## src/rtl/exception_entry_controller_pkg.sv

```systemverilog
// exception_entry_controller_pkg: shared modes, vector offsets, CPSR bit indices and FSM states
package exception_entry_controller_pkg;
   localparam int WordWidth = 32;
   localparam logic [WordWidth-1:0] WordZero = '0;
   localparam logic [4:0] MODE_USER = 5'b10000;
   localparam logic [4:0] MODE_FIQ  = 5'b10001;
   localparam logic [4:0] MODE_IRQ  = 5'b10010;
   localparam logic [4:0] MODE_SVC  = 5'b10011;
   localparam logic [4:0] MODE_ABT  = 5'b10111;
   localparam logic [4:0] MODE_UND  = 5'b11011;
   localparam logic [7:0] VEC_UND  = 8'h04;
   localparam logic [7:0] VEC_SWI  = 8'h08;
   localparam logic [7:0] VEC_PABT = 8'h0C;
   localparam logic [7:0] VEC_DABT = 8'h10;
   localparam logic [7:0] VEC_IRQ  = 8'h18;
   localparam logic [7:0] VEC_FIQ  = 8'h1C;
   localparam int CPSR_I = 7;
   localparam int CPSR_F = 6;
   localparam int CPSR_T = 5;
   typedef enum logic [1:0] {ST_IDLE, ST_FLUSH, ST_COMMIT, ST_VECTOR} state_t;
endpackage

```

## src/rtl/exception_entry_controller_if.sv

```systemverilog
// exception_entry_controller_if: request/status bundle; in_HighVectors exists only with EXC_HIGH_VECTORS_EN
interface exception_entry_controller_if
   import exception_entry_controller_pkg::*;
#(
   parameter int WORD_WIDTH = WordWidth
);
   logic                  in_FIQ;
   logic                  in_IRQ;
   logic                  in_DataAbort;
   logic                  in_PrefetchAbort;
   logic                  in_Undefined;
   logic                  in_SWI;
   logic [WORD_WIDTH-1:0] in_ExceptionPC;
   logic [WORD_WIDTH-1:0] in_NextPC;
   logic [WORD_WIDTH-1:0] in_CPSR;
   logic                  in_PipelineDrained;
   logic                  in_VectorAccept;
`ifdef EXC_HIGH_VECTORS_EN
   logic                  in_HighVectors;
`endif
   logic                  out_IfChangeState;
   logic [4:0]            out_ChangeStateAction;
   logic [WORD_WIDTH-1:0] out_CPSRWriteValue;
   logic                  out_SPSRWriteEnable;
   logic [WORD_WIDTH-1:0] out_SPSRWriteValue;
   logic                  out_Flush;
   logic [WORD_WIDTH-1:0] out_LinkValue;
   logic                  out_LinkWrite;
   logic                  out_VectorValid;
   logic [WORD_WIDTH-1:0] out_VectorAddress;
   logic                  out_Busy;
   modport slave (
      input  in_FIQ, in_IRQ, in_DataAbort, in_PrefetchAbort, in_Undefined, in_SWI,
      input  in_ExceptionPC, in_NextPC, in_CPSR, in_PipelineDrained, in_VectorAccept,
`ifdef EXC_HIGH_VECTORS_EN
      input  in_HighVectors,
`endif
      output out_IfChangeState, out_ChangeStateAction, out_CPSRWriteValue,
      output out_SPSRWriteEnable, out_SPSRWriteValue, out_Flush, out_LinkValue,
      output out_LinkWrite, out_VectorValid, out_VectorAddress, out_Busy
   );
   modport master (
      output in_FIQ, in_IRQ, in_DataAbort, in_PrefetchAbort, in_Undefined, in_SWI,
      output in_ExceptionPC, in_NextPC, in_CPSR, in_PipelineDrained, in_VectorAccept,
`ifdef EXC_HIGH_VECTORS_EN
      output in_HighVectors,
`endif
      input  out_IfChangeState, out_ChangeStateAction, out_CPSRWriteValue,
      input  out_SPSRWriteEnable, out_SPSRWriteValue, out_Flush, out_LinkValue,
      input  out_LinkWrite, out_VectorValid, out_VectorAddress, out_Busy
   );
endinterface

```

## src/rtl/exception_entry_controller_priority_encoder.sv

```systemverilog
// exception_priority_encoder: picks the winning exception and its mode, vector offset and return link
module exception_priority_encoder
   import exception_entry_controller_pkg::*;
#(
   parameter int WORD_WIDTH = WordWidth
) (
   input  logic                  data_abort_i,
   input  logic                  fiq_i,
   input  logic                  irq_i,
   input  logic                  prefetch_abort_i,
   input  logic                  undefined_i,
   input  logic                  swi_i,
   input  logic [WORD_WIDTH-1:0] exception_pc_i,
   input  logic [WORD_WIDTH-1:0] next_pc_i,
   output logic                  valid_o,
   output logic                  fiq_o,
   output logic [4:0]            mode_o,
   output logic [7:0]            offset_o,
   output logic [WORD_WIDTH-1:0] link_o
);
   // Fixed priority DABT > FIQ > IRQ > PABT > UND > SWI
   always_comb begin
      valid_o  = data_abort_i | fiq_i | irq_i | prefetch_abort_i | undefined_i | swi_i;
      fiq_o    = ~data_abort_i & fiq_i;
      mode_o   = data_abort_i ? MODE_ABT : fiq_i ? MODE_FIQ : irq_i ? MODE_IRQ :
                 prefetch_abort_i ? MODE_ABT : undefined_i ? MODE_UND : MODE_SVC;
      offset_o = data_abort_i ? VEC_DABT : fiq_i ? VEC_FIQ : irq_i ? VEC_IRQ :
                 prefetch_abort_i ? VEC_PABT : undefined_i ? VEC_UND : VEC_SWI;
      link_o   = data_abort_i ? exception_pc_i + WORD_WIDTH'(8) :
                 (fiq_i | irq_i) ? next_pc_i + WORD_WIDTH'(4) : exception_pc_i + WORD_WIDTH'(4);
   end
endmodule

```

## src/rtl/exception_entry_controller.sv

```systemverilog
// exception_entry_controller: sequences ARM exception entry (flush, commit, vector); EXC_HIGH_VECTORS_EN adds high vectors
module exception_entry_controller
   import exception_entry_controller_pkg::*;
#(
   parameter int                    WORD_WIDTH  = WordWidth,
   parameter int                    SYNC_STAGES = 2,
   parameter logic [WORD_WIDTH-1:0] VECTOR_BASE = '0
) (
   input logic clock,
   input logic reset,
   exception_entry_controller_if.slave bus
);
   state_t                  state_q, state_d;
   logic [SYNC_STAGES-1:0]  fiq_sync_q, irq_sync_q;
   logic [4:0]              mode_q;
   logic                    fiq_q;
   logic [WORD_WIDTH-1:0]   spsr_q, link_q, vec_q;
   logic                    fiq_req, irq_req, pe_valid, pe_fiq, capture;
   logic [4:0]              pe_mode;
   logic [7:0]              pe_offset;
   logic [WORD_WIDTH-1:0]   pe_link, base;

   assign fiq_req = fiq_sync_q[SYNC_STAGES-1] & ~bus.in_CPSR[CPSR_F];
   assign irq_req = irq_sync_q[SYNC_STAGES-1] & ~bus.in_CPSR[CPSR_I];
   assign capture = (state_q == ST_IDLE) && pe_valid;
`ifdef EXC_HIGH_VECTORS_EN
   assign base = bus.in_HighVectors ? WORD_WIDTH'(32'hFFFF_0000) : VECTOR_BASE;
`else
   assign base = VECTOR_BASE;
`endif

   exception_priority_encoder #(.WORD_WIDTH(WORD_WIDTH)) u_prio (
      .data_abort_i     (bus.in_DataAbort),
      .fiq_i            (fiq_req),
      .irq_i            (irq_req),
      .prefetch_abort_i (bus.in_PrefetchAbort),
      .undefined_i      (bus.in_Undefined),
      .swi_i            (bus.in_SWI),
      .exception_pc_i   (bus.in_ExceptionPC),
      .next_pc_i        (bus.in_NextPC),
      .valid_o          (pe_valid),
      .fiq_o            (pe_fiq),
      .mode_o           (pe_mode),
      .offset_o         (pe_offset),
      .link_o           (pe_link)
   );

   // Bring the asynchronous interrupt levels into the clock domain
   always_ff @(posedge clock or posedge reset) begin
      if (reset) begin
         fiq_sync_q <= '0;
         irq_sync_q <= '0;
      end else begin
         fiq_sync_q <= {fiq_sync_q[SYNC_STAGES-2:0], bus.in_FIQ};
         irq_sync_q <= {irq_sync_q[SYNC_STAGES-2:0], bus.in_IRQ};
      end
   end

   // State register plus snapshot of the winning exception taken in IDLE
   always_ff @(posedge clock or posedge reset) begin
      if (reset) begin
         state_q <= ST_IDLE;
         mode_q  <= '0;
         fiq_q   <= 1'b0;
         spsr_q  <= '0;
         link_q  <= '0;
         vec_q   <= '0;
      end else begin
         state_q <= state_d;
         if (capture) begin
            mode_q <= pe_mode;
            fiq_q  <= pe_fiq;
            spsr_q <= bus.in_CPSR;
            link_q <= pe_link;
            vec_q  <= base + WORD_WIDTH'(pe_offset);
         end
      end
   end

   // Next state and state-decoded outputs; data outputs are zero outside their phase
   always_comb begin
      state_d                   = state_q;
      bus.out_IfChangeState     = state_q == ST_COMMIT;
      bus.out_SPSRWriteEnable   = state_q == ST_COMMIT;
      bus.out_LinkWrite         = state_q == ST_COMMIT;
      bus.out_ChangeStateAction = (state_q == ST_COMMIT) ? mode_q : '0;
      bus.out_SPSRWriteValue    = (state_q == ST_COMMIT) ? spsr_q : '0;
      bus.out_LinkValue         = (state_q == ST_COMMIT) ? link_q : '0;
      bus.out_CPSRWriteValue    = (state_q == ST_COMMIT) ?
                                  {spsr_q[WORD_WIDTH-1:CPSR_I+1], 1'b1, fiq_q | spsr_q[CPSR_F], 1'b0, mode_q} : '0;
      bus.out_Flush             = state_q == ST_FLUSH;
      bus.out_VectorValid       = state_q == ST_VECTOR;
      bus.out_VectorAddress     = (state_q == ST_VECTOR) ? vec_q : '0;
      bus.out_Busy              = state_q != ST_IDLE;
      case (state_q)
         ST_IDLE:   if (pe_valid) state_d = ST_FLUSH;
         ST_FLUSH:  if (bus.in_PipelineDrained) state_d = ST_COMMIT;
         ST_COMMIT: state_d = ST_VECTOR;
         ST_VECTOR: if (bus.in_VectorAccept) state_d = ST_IDLE;
         default:   state_d = ST_IDLE;
      endcase
   end
endmodule

```

## src/flat_wrapper.sv

```systemverilog
// flat-port wrapper written by rule: the top's interface ports become plain ports
module exception_entry_controller_flat import exception_entry_controller_pkg::*;
#(
   parameter int                    WORD_WIDTH  = WordWidth,
   parameter int                    SYNC_STAGES = 2,
   parameter logic [WORD_WIDTH-1:0] VECTOR_BASE = '0
)
  (clock, reset, bus_in_FIQ, bus_in_IRQ, bus_in_DataAbort, bus_in_PrefetchAbort, bus_in_Undefined, bus_in_SWI, bus_in_ExceptionPC, bus_in_NextPC, bus_in_CPSR, bus_in_PipelineDrained, bus_in_VectorAccept, bus_out_IfChangeState, bus_out_ChangeStateAction, bus_out_CPSRWriteValue, bus_out_SPSRWriteEnable, bus_out_SPSRWriteValue, bus_out_Flush, bus_out_LinkValue, bus_out_LinkWrite, bus_out_VectorValid, bus_out_VectorAddress, bus_out_Busy);
  exception_entry_controller_if #(.WORD_WIDTH(WORD_WIDTH)) bus_i ();
  input logic clock;
  input logic reset;
  input wire logic [$bits(bus_i.in_FIQ)-1:0] bus_in_FIQ;
  input wire logic [$bits(bus_i.in_IRQ)-1:0] bus_in_IRQ;
  input wire logic [$bits(bus_i.in_DataAbort)-1:0] bus_in_DataAbort;
  input wire logic [$bits(bus_i.in_PrefetchAbort)-1:0] bus_in_PrefetchAbort;
  input wire logic [$bits(bus_i.in_Undefined)-1:0] bus_in_Undefined;
  input wire logic [$bits(bus_i.in_SWI)-1:0] bus_in_SWI;
  input wire logic [$bits(bus_i.in_ExceptionPC)-1:0] bus_in_ExceptionPC;
  input wire logic [$bits(bus_i.in_NextPC)-1:0] bus_in_NextPC;
  input wire logic [$bits(bus_i.in_CPSR)-1:0] bus_in_CPSR;
  input wire logic [$bits(bus_i.in_PipelineDrained)-1:0] bus_in_PipelineDrained;
  input wire logic [$bits(bus_i.in_VectorAccept)-1:0] bus_in_VectorAccept;
  output wire logic [$bits(bus_i.out_IfChangeState)-1:0] bus_out_IfChangeState;
  output wire logic [$bits(bus_i.out_ChangeStateAction)-1:0] bus_out_ChangeStateAction;
  output wire logic [$bits(bus_i.out_CPSRWriteValue)-1:0] bus_out_CPSRWriteValue;
  output wire logic [$bits(bus_i.out_SPSRWriteEnable)-1:0] bus_out_SPSRWriteEnable;
  output wire logic [$bits(bus_i.out_SPSRWriteValue)-1:0] bus_out_SPSRWriteValue;
  output wire logic [$bits(bus_i.out_Flush)-1:0] bus_out_Flush;
  output wire logic [$bits(bus_i.out_LinkValue)-1:0] bus_out_LinkValue;
  output wire logic [$bits(bus_i.out_LinkWrite)-1:0] bus_out_LinkWrite;
  output wire logic [$bits(bus_i.out_VectorValid)-1:0] bus_out_VectorValid;
  output wire logic [$bits(bus_i.out_VectorAddress)-1:0] bus_out_VectorAddress;
  output wire logic [$bits(bus_i.out_Busy)-1:0] bus_out_Busy;
  assign bus_i.in_FIQ = bus_in_FIQ;
  assign bus_i.in_IRQ = bus_in_IRQ;
  assign bus_i.in_DataAbort = bus_in_DataAbort;
  assign bus_i.in_PrefetchAbort = bus_in_PrefetchAbort;
  assign bus_i.in_Undefined = bus_in_Undefined;
  assign bus_i.in_SWI = bus_in_SWI;
  assign bus_i.in_ExceptionPC = bus_in_ExceptionPC;
  assign bus_i.in_NextPC = bus_in_NextPC;
  assign bus_i.in_CPSR = bus_in_CPSR;
  assign bus_i.in_PipelineDrained = bus_in_PipelineDrained;
  assign bus_i.in_VectorAccept = bus_in_VectorAccept;
  assign bus_out_IfChangeState = bus_i.out_IfChangeState;
  assign bus_out_ChangeStateAction = bus_i.out_ChangeStateAction;
  assign bus_out_CPSRWriteValue = bus_i.out_CPSRWriteValue;
  assign bus_out_SPSRWriteEnable = bus_i.out_SPSRWriteEnable;
  assign bus_out_SPSRWriteValue = bus_i.out_SPSRWriteValue;
  assign bus_out_Flush = bus_i.out_Flush;
  assign bus_out_LinkValue = bus_i.out_LinkValue;
  assign bus_out_LinkWrite = bus_i.out_LinkWrite;
  assign bus_out_VectorValid = bus_i.out_VectorValid;
  assign bus_out_VectorAddress = bus_i.out_VectorAddress;
  assign bus_out_Busy = bus_i.out_Busy;
  exception_entry_controller #(.WORD_WIDTH(WORD_WIDTH), .SYNC_STAGES(SYNC_STAGES), .VECTOR_BASE(VECTOR_BASE)) u_core (.clock(clock), .reset(reset), .bus(bus_i));
endmodule
```

## config.mk

```make
export PLATFORM = asap7
export DESIGN_NAME = exception_entry_controller_flat
export DESIGN_NICKNAME = d
export VERILOG_FILES = /design/src/rtl/exception_entry_controller_pkg.sv /design/src/rtl/exception_entry_controller_if.sv /design/src/rtl/exception_entry_controller_priority_encoder.sv /design/src/rtl/exception_entry_controller.sv /design/src/flat_wrapper.sv
export SDC_FILE = /design/constraint.sdc
export NUM_CORES = 1
export LEC_CHECK = 0
export BUFFER_PORTS_ARGS = -buffer_cell BUFx2_ASAP7_75t_R
export CAP_MARGIN = 30
export CORE_MARGIN = 1
export CORE_UTILIZATION = 34
export CORNER = WC
export CTS_CLUSTER_SIZE = 12
export DETAILED_ROUTE_END_ITERATION = 10
export PLACE_DENSITY = 0.6
export SETUP_SLACK_MARGIN = 50.0
export SYNTH_ARGS = -nofsm -noshare
export SYNTH_HDL_FRONTEND = slang
export SYNTH_SLANG_ARGS = --single-unit
```

## constraint.sdc

```tcl
# times in ps, capacitances in fF
create_clock -name clock -period 530 [get_ports clock]
set_input_delay 53 -clock clock [delete_from_list [all_inputs] [get_ports clock]]
set_output_delay 53 -clock clock [all_outputs]
set_load 0.5 [all_outputs]
```

==> summary.md, run 1 <==
| Metric | Value |
|---|---|
| Run status | finished with violations |
| Violations in the final reports | setup timing |
| Total Die Area | 338.3 µm² |
| Combinational share of power | 0.592 |
| WL per Instance | 2.223 µm |
| Final critical-path required period | 530.5 ps |
| Horiz. Die Dim | 18.39 µm |
| Post-DR vias/cell | 6.578 |
| Flop-to-flop setup slack | -0.5 ps |
| Capture instance of the worst register-to-register path | u_core.link_q[8] |
| Root buffer selected by CTS | BUFx4 |
| Number of max-capacitance violations reported | 0 |
| Max Fanout on Critical Path | 6 |
| Area delta synth->final | 38.82% |
| Net count, final | 1172 |
| Clock power share | 0.091 |
| Netlist Area Pre-Place | 91.37 µm² |
| Hold wc startpoint | bus_in_Undefined |
| Worst-case reg-to-reg path depth | 9 |
| Net Sw Frac | 0.3769 |
| IR Drop Worst-Case VDD | 4.136 mV |
| Number of I/O port buffers | 214 |
| Worst Path Arrival | 597 ps |
| Crit path from | u_core.fiq_sync_q[1] |
| Critical path endpoint category | flip-flop |
| Part of the Yosys area used for sequential elements | 0.3277 |
| Placer's final routability congestion estimate | 0.6109 |
| Post-synthesis cell count | 701 |
| Fin crit share | 1.001 |
| Worst-skew pair later-pin latency | 97 ps |
| Num CTS Buffers | 9 |
| End point of the most critical hold path | u_core.mode_q[3] |
| Setup violators final | 1 |
| Post-Place Cell Area | 112.8 µm² |
| Sequential share of power | 0.317 |
| Number of diodes | 0 |
| Largest net degree at the start of global routing | 55 |
| Number of register bits inferred by synthesis | 79 |
| Distinct cell type count after synthesis | 41 |
| Total via count after detailed routing | 7834 |
| Startpoint kind of the worst setup timing path | flip-flop |
| Required time worst endpoint | 596 ps |
| Sinks on Clock Net | 79 |
| Standard-cell rows | 60 |
| CTS tree | done |
| Reg-to-reg critical path startpoint | u_core.fiq_sync_q[1] |
| Final-layout setup total negative slack | -0.5032 ps |
| H-tree levels | 3 |
| IO Count | 245 |
| Number of buffers on the longest clock path | 2 |
| Worst setup margin | -0.5032 ps |
| Total power of the final layout | 0.9438 mW |
| Number of global-route vias before repair | 7352 |
| Hold violation total from the final report | 0 |
| Hold Path Class | input port to flip-flop |
| Clock tree skew after final layout | 8.219 ps |
| Leftover overflow at the end of global routing | 0 |
| Total wire length | 2647 µm |
| NetSw | 0.3558 mW |
| Ys flop type | DFFASRHQNx1 |
| Global Route Usage Sum | 0.09236 |
| Post-synth top area cell | DFFASRHQNx1 |
| Warning count from the yosys run | 1 |
| Post-detail-place hpwl | 2061 µm |
| Summed area of non-filler cells in the final layout | 126.8 µm² |
| Pwr per Cell Area | 7441 nW/µm² |
| Number of DRC markers in iteration 0 | 170 |
| Worst-margin pin slew | 220.9 ps |
| Unrepaired setup endpoints after global routing | true |
| Max Fclk | 1.885 GHz |
| Initial Util | 0.3447 |
| Vertical die dimension | 18.39 µm |
| Cell count of the worst hold path | 4 |
| Fraction of post-synthesis cell area in the top cell type by area | 0.3277 |
| Fraction of final layout cells with drive strength greater than 1 | 0.5546 |
| Area of the placeable core | 265.1 µm² |
| Share of flip-flops with an asynchronous set or reset | 1.000 |
| Router iterations before antenna repair | 3 |
| Slew Limit Headroom | 0.3096 |
| Fill cell instance count of the final layout | 1404 |
| Post-CTS clock slew at the launch and capture registers of the worst setup and hold paths | 45 ps |
| Critical path class | flip-flop to flip-flop |
| Leakage power of the design | 1470 nW |
| Internal power component | 0.5866 mW |
| Synthesized area per cell | 0.1303 µm² |
| Max Transition Viols Final | 0 |
| DRT antenna net count | 0 |
| First-pass GRT wire length | 3974 µm |
| Post-detailed-route DRC marker count | 0 |
| Most area-consuming cells after synthesis | DFFASRHQNx1, BUFx2, NOR2x1, NAND2x1, OA21x2 |
==> cells in the final DEF (no fill, tap or decap), types with 5 or more instances in the layout <==
cell	instances
AND2x2	34
AND3x1	47
AND4x1	18
AND5x1	7
AO21x1	35
AOI21x1	25
AOI22x1	8
BUFx12f	19
BUFx2	306
BUFx3	15
BUFx4	9
BUFx4f	6
BUFx6f	13
DFFASRHQNx1	79
INVx1	24
INVx4	5
NAND2x1	26
NAND2x2	38
NOR2x1	65
OA211x2	11
OA21x2	53
OA221x2	11
OAI21x1	5
OR2x2	7
OR3x1	12
TIEHIx1	79
TIELOx1	30
XNOR2x2	23
XOR2x2	14
==> final cells by class <==
type	count	area (µm²)	share of cell area
clock buffers	9	0.9185	0.007241
clock inverters	7	0.8894	0.007011
inverters	26	1.196	0.009425
multi-input cells	480	54.11	0.4266
flip-flops and latches	79	29.95	0.2361
well taps	120	3.499	0.02759
tie cells	109	4.768	0.03759
repair buffers	361	31.52	0.2485
==> kinds of logic (layout without fill, tap and decap cells) <==
logic type / count (synthesis) / count (layout) / share of synthesized area
XOR/XNOR: 40 / 40 / 0.07069
AND/OR/NAND/NOR: 271 / 271 / 0.2748
buffers and inverters: 141 / 403 / 0.1093
flip-flops: 79 / 79 / 0.3277
AO/OA/AOI/OAI: 168 / 169 / 0.2165
other: 2 / 109 / 0.0009574
==> worst max path at each step <==
| stage | end | slack (ps) | cells after the start |
|---|---|---|---|
| floorplan | u_core.link_q[11] | 9 | 9 |
| global placement | u_core.link_q[8] | 7 | 9 |
| detailed placement | u_core.link_q[29] | 2 | 8 |
| CTS | u_core.link_q[8] | -2 | 9 |
| global route | u_core.link_q[8] | -15 | 9 |
| finish | u_core.link_q[8] | -0.5 | 9 |
==> synth_stat cells, types with 3 or more instances <==
| master | count |
|---|---|
| INVx1 | 26 |
| AO21x1 | 37 |
| DFFASRHQNx1 | 79 |
| OR4x1 | 3 |
| XOR2x2 | 14 |
| OAI21x1 | 5 |
| AO221x1 | 4 |
| BUFx3 | 16 |
| AND4x1 | 18 |
| XNOR2x2 | 23 |
| OA221x2 | 11 |
| OR3x1 | 12 |
| BUFx2 | 95 |
| OR2x2 | 8 |
| NOR2x1 | 65 |
| OA21x2 | 52 |
| AOI22x1 | 8 |
| AND3x1 | 49 |
| AND4x2 | 4 |
| NAND2x1 | 64 |
| AO222x2 | 3 |
| AOI21x1 | 25 |
| AND2x2 | 34 |
| AND5x1 | 8 |
| AO32x1 | 3 |
| OA211x2 | 11 |
==> layer usage <==
layer | up-vias | GRT usage | wire length, µm | part of all wire
M2 | 4191 | 0.2127 | 1031 | 0.39
M1 | 2972 | - | - | -
M6 | 0 | 0 | 0 | 0
M3 | 539 | 0.1857 | 1267 | 0.48
M7 | - | 0 | 0 | 0
M4 | 132 | 0.02736 | 243 | 0.092
M5 | 0 | 0.02495 | 106 | 0.040
==> power groups by stage <==
stage	Combinational (mW)	Clock, mW	Sequential, mW
3_3_place_gp	0.443	0	0.295
3_5_place_dp	0.446	0	0.296
6_report	0.558	0.0862	0.299
5_1_grt	0.588	0.0921	0.304
2_1_floorplan	0.334	0	0.287
4_1_cts	0.553	0.0883	0.300
==> worst max-delay path, stage by stage, from the launching register on <==
cell and delay (ps):
DFFASRHQNx1 117, OAI22x1 39, BUFx6f 39, AND4x1 56, OA21x2 52, BUFx3 38
AND2x2 35, XNOR2x2 53, OA211x2 50, AOI21x1 19
==> flip-flops by register name (all words and copies together), names as in the netlist <==
| name | cells |
|---|---|
| u_core.fiq_sync_q | 2 |
| u_core.state_q | 2 |
| u_core.vec_q | 3 |
| u_core.irq_sync_q | 2 |
| u_core.spsr_q | 32 |
| u_core.fiq_q | 1 |
| u_core.link_q | 32 |
| u_core.mode_q | 5 |
==> metrics by stage <==
stage / util / setup slack, ps / instances / hold WS (ps)
floorplan: - / 9.495 / 808 / 34.14
CTS: 0.4745 / -2.474 / 1185 / 3.460
global placement: 0.4254 / 7.230 / 1101 / 59.72
detailed placement: 0.4254 / 1.903 / 1101 / 59.89
global route: 0.4785 / -15.22 / 1191 / 1.060
finish: 0.4785 / -0.5032 / 1191 / 7.003
==> timing repair <==
item,in CTS,in global routing
hold buffers,41,0
pin swaps,17,16
cloned,9,2
setup buffers,18,4
endpoints found under the setup margin,153,142
endpoints found under the hold margin,48,0
gates resized for setup,110,13
(Power assumes the default switching activity.)
==> run 2: changes to the inputs <==
--- a/config.mk
+++ b/config.mk
@@ -12,7 +12,7 @@
 export CORNER = WC
 export CTS_CLUSTER_SIZE = 12
 export DETAILED_ROUTE_END_ITERATION = 10
-export PLACE_DENSITY = 0.6
+export PLACE_DENSITY = 0.58
 export SETUP_SLACK_MARGIN = 50.0
 export SYNTH_ARGS = -nofsm -noshare
 export SYNTH_HDL_FRONTEND = slang
==> constraint.sdc (replaced) <==
# times in ps, capacitances in fF
create_clock -name clock -period 550 [get_ports clock]
set_input_delay 55 -clock clock [delete_from_list [all_inputs] [get_ports clock]]
set_output_delay 55 -clock clock [all_outputs]
set_load 0.5 [all_outputs]
==> summary.md, run 2 (synthesis gave the netlist of run 1 again) <==
| Metric | Value |
|---|---|
| Final instance count without filler cells | 1188 (-0.25%) |
| Post-DR vias/cell | 6.781 (+3.1%) |
| Worst-skew pair later-pin latency | 97 ps (about the same) |
| Net Sw Frac | 0.3774 (+0.0004870) |
| Number of global-route vias before repair | 7127 (-3.1%) |
| Registers with the most flip-flops | u_core.link_q: 32 flops, u_core.spsr_q: 32 flops, u_core.mode_q: 5 flops |
| Summed area of non-filler cells in the final layout | 127.7 µm² (+0.70%) |
| H-tree levels | 3 (unchanged) |
| Num CTS Buffers | 9 (unchanged) |
| Run status | finished with violations |
| M4 wire length | 279 µm (+15%) |
| Vertical die dimension | 18.39 µm (unchanged) |
| Most frequent cells in the layout | BUFx2, DFFASRHQNx1, TIEHIx1, NOR2x1, OA21x2 |
| Net count, final | 1169 (-0.26%) |
| Crit-path slowest cell | DFFASRHQNx1 |
| Critical path class | flip-flop to flip-flop |
| Number of buffers on the longest clock path | 2 (unchanged) |
| Delay-heaviest family, CP | compound AO/OA/AOI/OAI gates |
| Clock power share | 0.100 (+0.009) |
| NetSw | 0.3407 mW (-4.2%) |
| Unrepaired setup endpoints after global routing | true |
| M3 WL post-DR | 1303 µm (+2.8%) |
| Number of max-capacitance violations reported | 0 (unchanged) |
| Post-detailed-route DRC marker count | 0 (unchanged) |
| Area of the placeable core | 265.1 µm² (unchanged) |
| Hold WS | -0.5560 ps (-7.559 ps) |
| Router iterations before antenna repair | 3 (unchanged) |
| Most numerous cell on the critical path | BUFx3 |
| Peak per-stage delay on the critical path | 113 ps (-5 ps) |
| Fin crit share | 1.001 (about the same) |
| Final critical-path required period | 550.8 ps (+20.31 ps) |
| Post-detail-place hpwl | 1995 µm (-3.2%) |
| Total via count after detailed routing | 8056 (+2.8%) |
| Startpoint kind of the worst setup timing path | flip-flop |
| Max Transition Viols Final | 0 (unchanged) |
| Leakage power of the design | 1476 nW (+0.40%) |
| Total Die Area | 338.3 µm² (unchanged) |
| IR Drop Worst-Case VDD | 5.436 mV (+31%) |
| Most common library cell in the layout ignoring fill and taps | BUFx2 |
| Critical path endpoint category | flip-flop |
| Pwr per Cell Area | 7067 nW/µm² (-5.0%) |
| Worst-margin pin slew | 238.4 ps (+17.45 ps) |
| Worst Path Arrival | 615 ps (+19 ps) |
| Required time worst endpoint | 615 ps (+18 ps) |
| Slew Limit Headroom | 0.2550 (-0.05454) |
| WP buf/inv | 3 (+1) |
| Clock tree skew after final layout | 9.342 ps (+1.124 ps) |
| Sequential share of power | 0.320 (+0.003) |
| Number of DRC markers in iteration 0 | 154 (-9.4%) |
| Sinks on Clock Net | 79 (unchanged) |
| Internal power component | 0.5605 mW (-4.4%) |
| Fraction of final layout cells with drive strength greater than 1 | 0.5618 (+0.007176) |
| Number of diodes | 0 (unchanged) |
| Worst setup margin | -0.8161 ps (-0.3129 ps) |
| DRT antenna net count | 0 (unchanged) |
| Global Route Usage Sum | 0.08961 (-0.002749) |
| CTS tree | done |
| Placer's final routability congestion estimate | 0.5622 (-8.0%) |
| Area delta synth->final | 39.80% |
| Number of I/O port buffers | 214 (unchanged) |
| Hold Path Class | input port to asynchronous set/reset pin |
| Post-Place Cell Area | 110.7 µm² (-1.8%) |
| Initial Util | 0.3447 (unchanged) |
| Violations in the final reports | hold timing, setup timing |
| Setup violators final | 2 (+1) |
| Largest net degree at the start of global routing | 61 (+11%) |
| Post-CTS clock slew at the launch and capture registers of the worst setup and hold paths | 44 ps (about the same) |
| Combinational share of power | 0.580 (-0.012) |
| Series of cell instances along the critical path | BUFx3 -> BUFx12f -> OA221x2 -> AO21x1 -> OA21x2 -> AND5x2 -> BUFx3 -> AND2x2 -> OR3x1 -> AOI22x1 |
| Placed cell count | 1074 (-2.5%) |
| Total wire length | 2732 µm (+3.2%) |
| Horiz. Die Dim | 18.39 µm (unchanged) |
| Hold violation total from the final report | 1 (+1) |
| Max Fanout on Critical Path | 6 (unchanged) |
| Root buffer selected by CTS | BUFx4 |
| Fill cell instance count of the final layout | 1461 (+4.1%) |
| M2 Routed Length | 1044 µm (+1.3%) |
| IO Count | 245 (unchanged) |
| WL per Instance | 2.300 µm (+3.5%) |
| Standard-cell rows | 60 (unchanged) |
| Leftover overflow at the end of global routing | 0 (unchanged) |
| Max Fclk | 1.815 GHz (-3.7%) |
| First-pass GRT wire length | 3881 µm (-2.3%) |
==> run 2: what timing repair did <==
action                                 in CTS  in global routing
pin swaps                                  18                 42
setup endpoints to repair                 157                126
endpoints found under the hold margin      35                  2
gates cloned                                3                 13
gates resized for setup                    34                 96
setup buffers                              16                 26
hold buffers                               38                  2
==> run 2: worst paths after layout <==
path | start | end | slack [ps] | cells past startpoint
worst max-delay path | u_core.irq_sync_q[1] | u_core.link_q[25] | -0.8 | 10
worst min-delay path | reset | u_core.link_q[0] | -0.6 | 2
worst max register to register | u_core.irq_sync_q[1] | u_core.link_q[25] | -0.8 | 10
worst min register to register | u_core.irq_sync_q[0] | u_core.irq_sync_q[1] | 69 | 1
max in group asynchronous | reset | u_core.spsr_q[19] | 369 | 3
min in group clock | bus_in_ExceptionPC[26] | u_core.link_q[26] | 9 | 3
==> run 2: final cells by class <==
class                      count  area [µm²]  share of cell area
clock inverter                 5      0.6707            0.005251
clock buffer                  11       1.298             0.01016
tie                          109       4.768             0.03732
timing repair buffer         357       30.71              0.2404
sequential                    79       29.95              0.2344
tap                          120       3.499             0.02739
multi-input combinational    481       55.64              0.4356
inverter                      26       1.210            0.009474
==> run 2: through the flow <==
| stage | TNS [ps] | setup slack (ps) | util | power, mW |
|---|---|---|---|---|
| 2_1_floorplan | 0 | 29.49 | - | 0.5954 |
| 3_3_place_gp | -7.081 | -7.081 | 0.4175 | 0.7012 |
| 3_5_place_dp | -10.36 | -10.36 | 0.4175 | 0.7044 |
| 4_1_cts | -34.27 | -8.068 | 0.4475 | 0.8199 |
| 5_1_grt | -52.67 | -14.41 | 0.4819 | 0.9394 |
| 6_report | -1.179 | -0.8161 | 0.4819 | 0.9027 |
==> run 2: power by group through the flow <==
stage          clock network (mW)  logic (mW)  registers [mW]
2_1_floorplan                   0       0.319           0.276
3_3_place_gp                    0       0.415           0.286
3_5_place_dp                    0       0.418           0.287
4_1_cts                    0.0916       0.447           0.282
5_1_grt                    0.0952       0.551           0.293
6_report                   0.0905       0.524           0.288
==> run 2: routing by layer <==
metal | vias up | share of wire | GRT usage
M7 | - | 0 | 0
M6 | 0 | 0 | 0
M5 | 0 | 0.038 | 0.02684
M4 | 132 | 0.10 | 0.02667
M3 | 561 | 0.48 | 0.1730
M2 | 4397 | 0.38 | 0.2127
M1 | 2966 | - | -
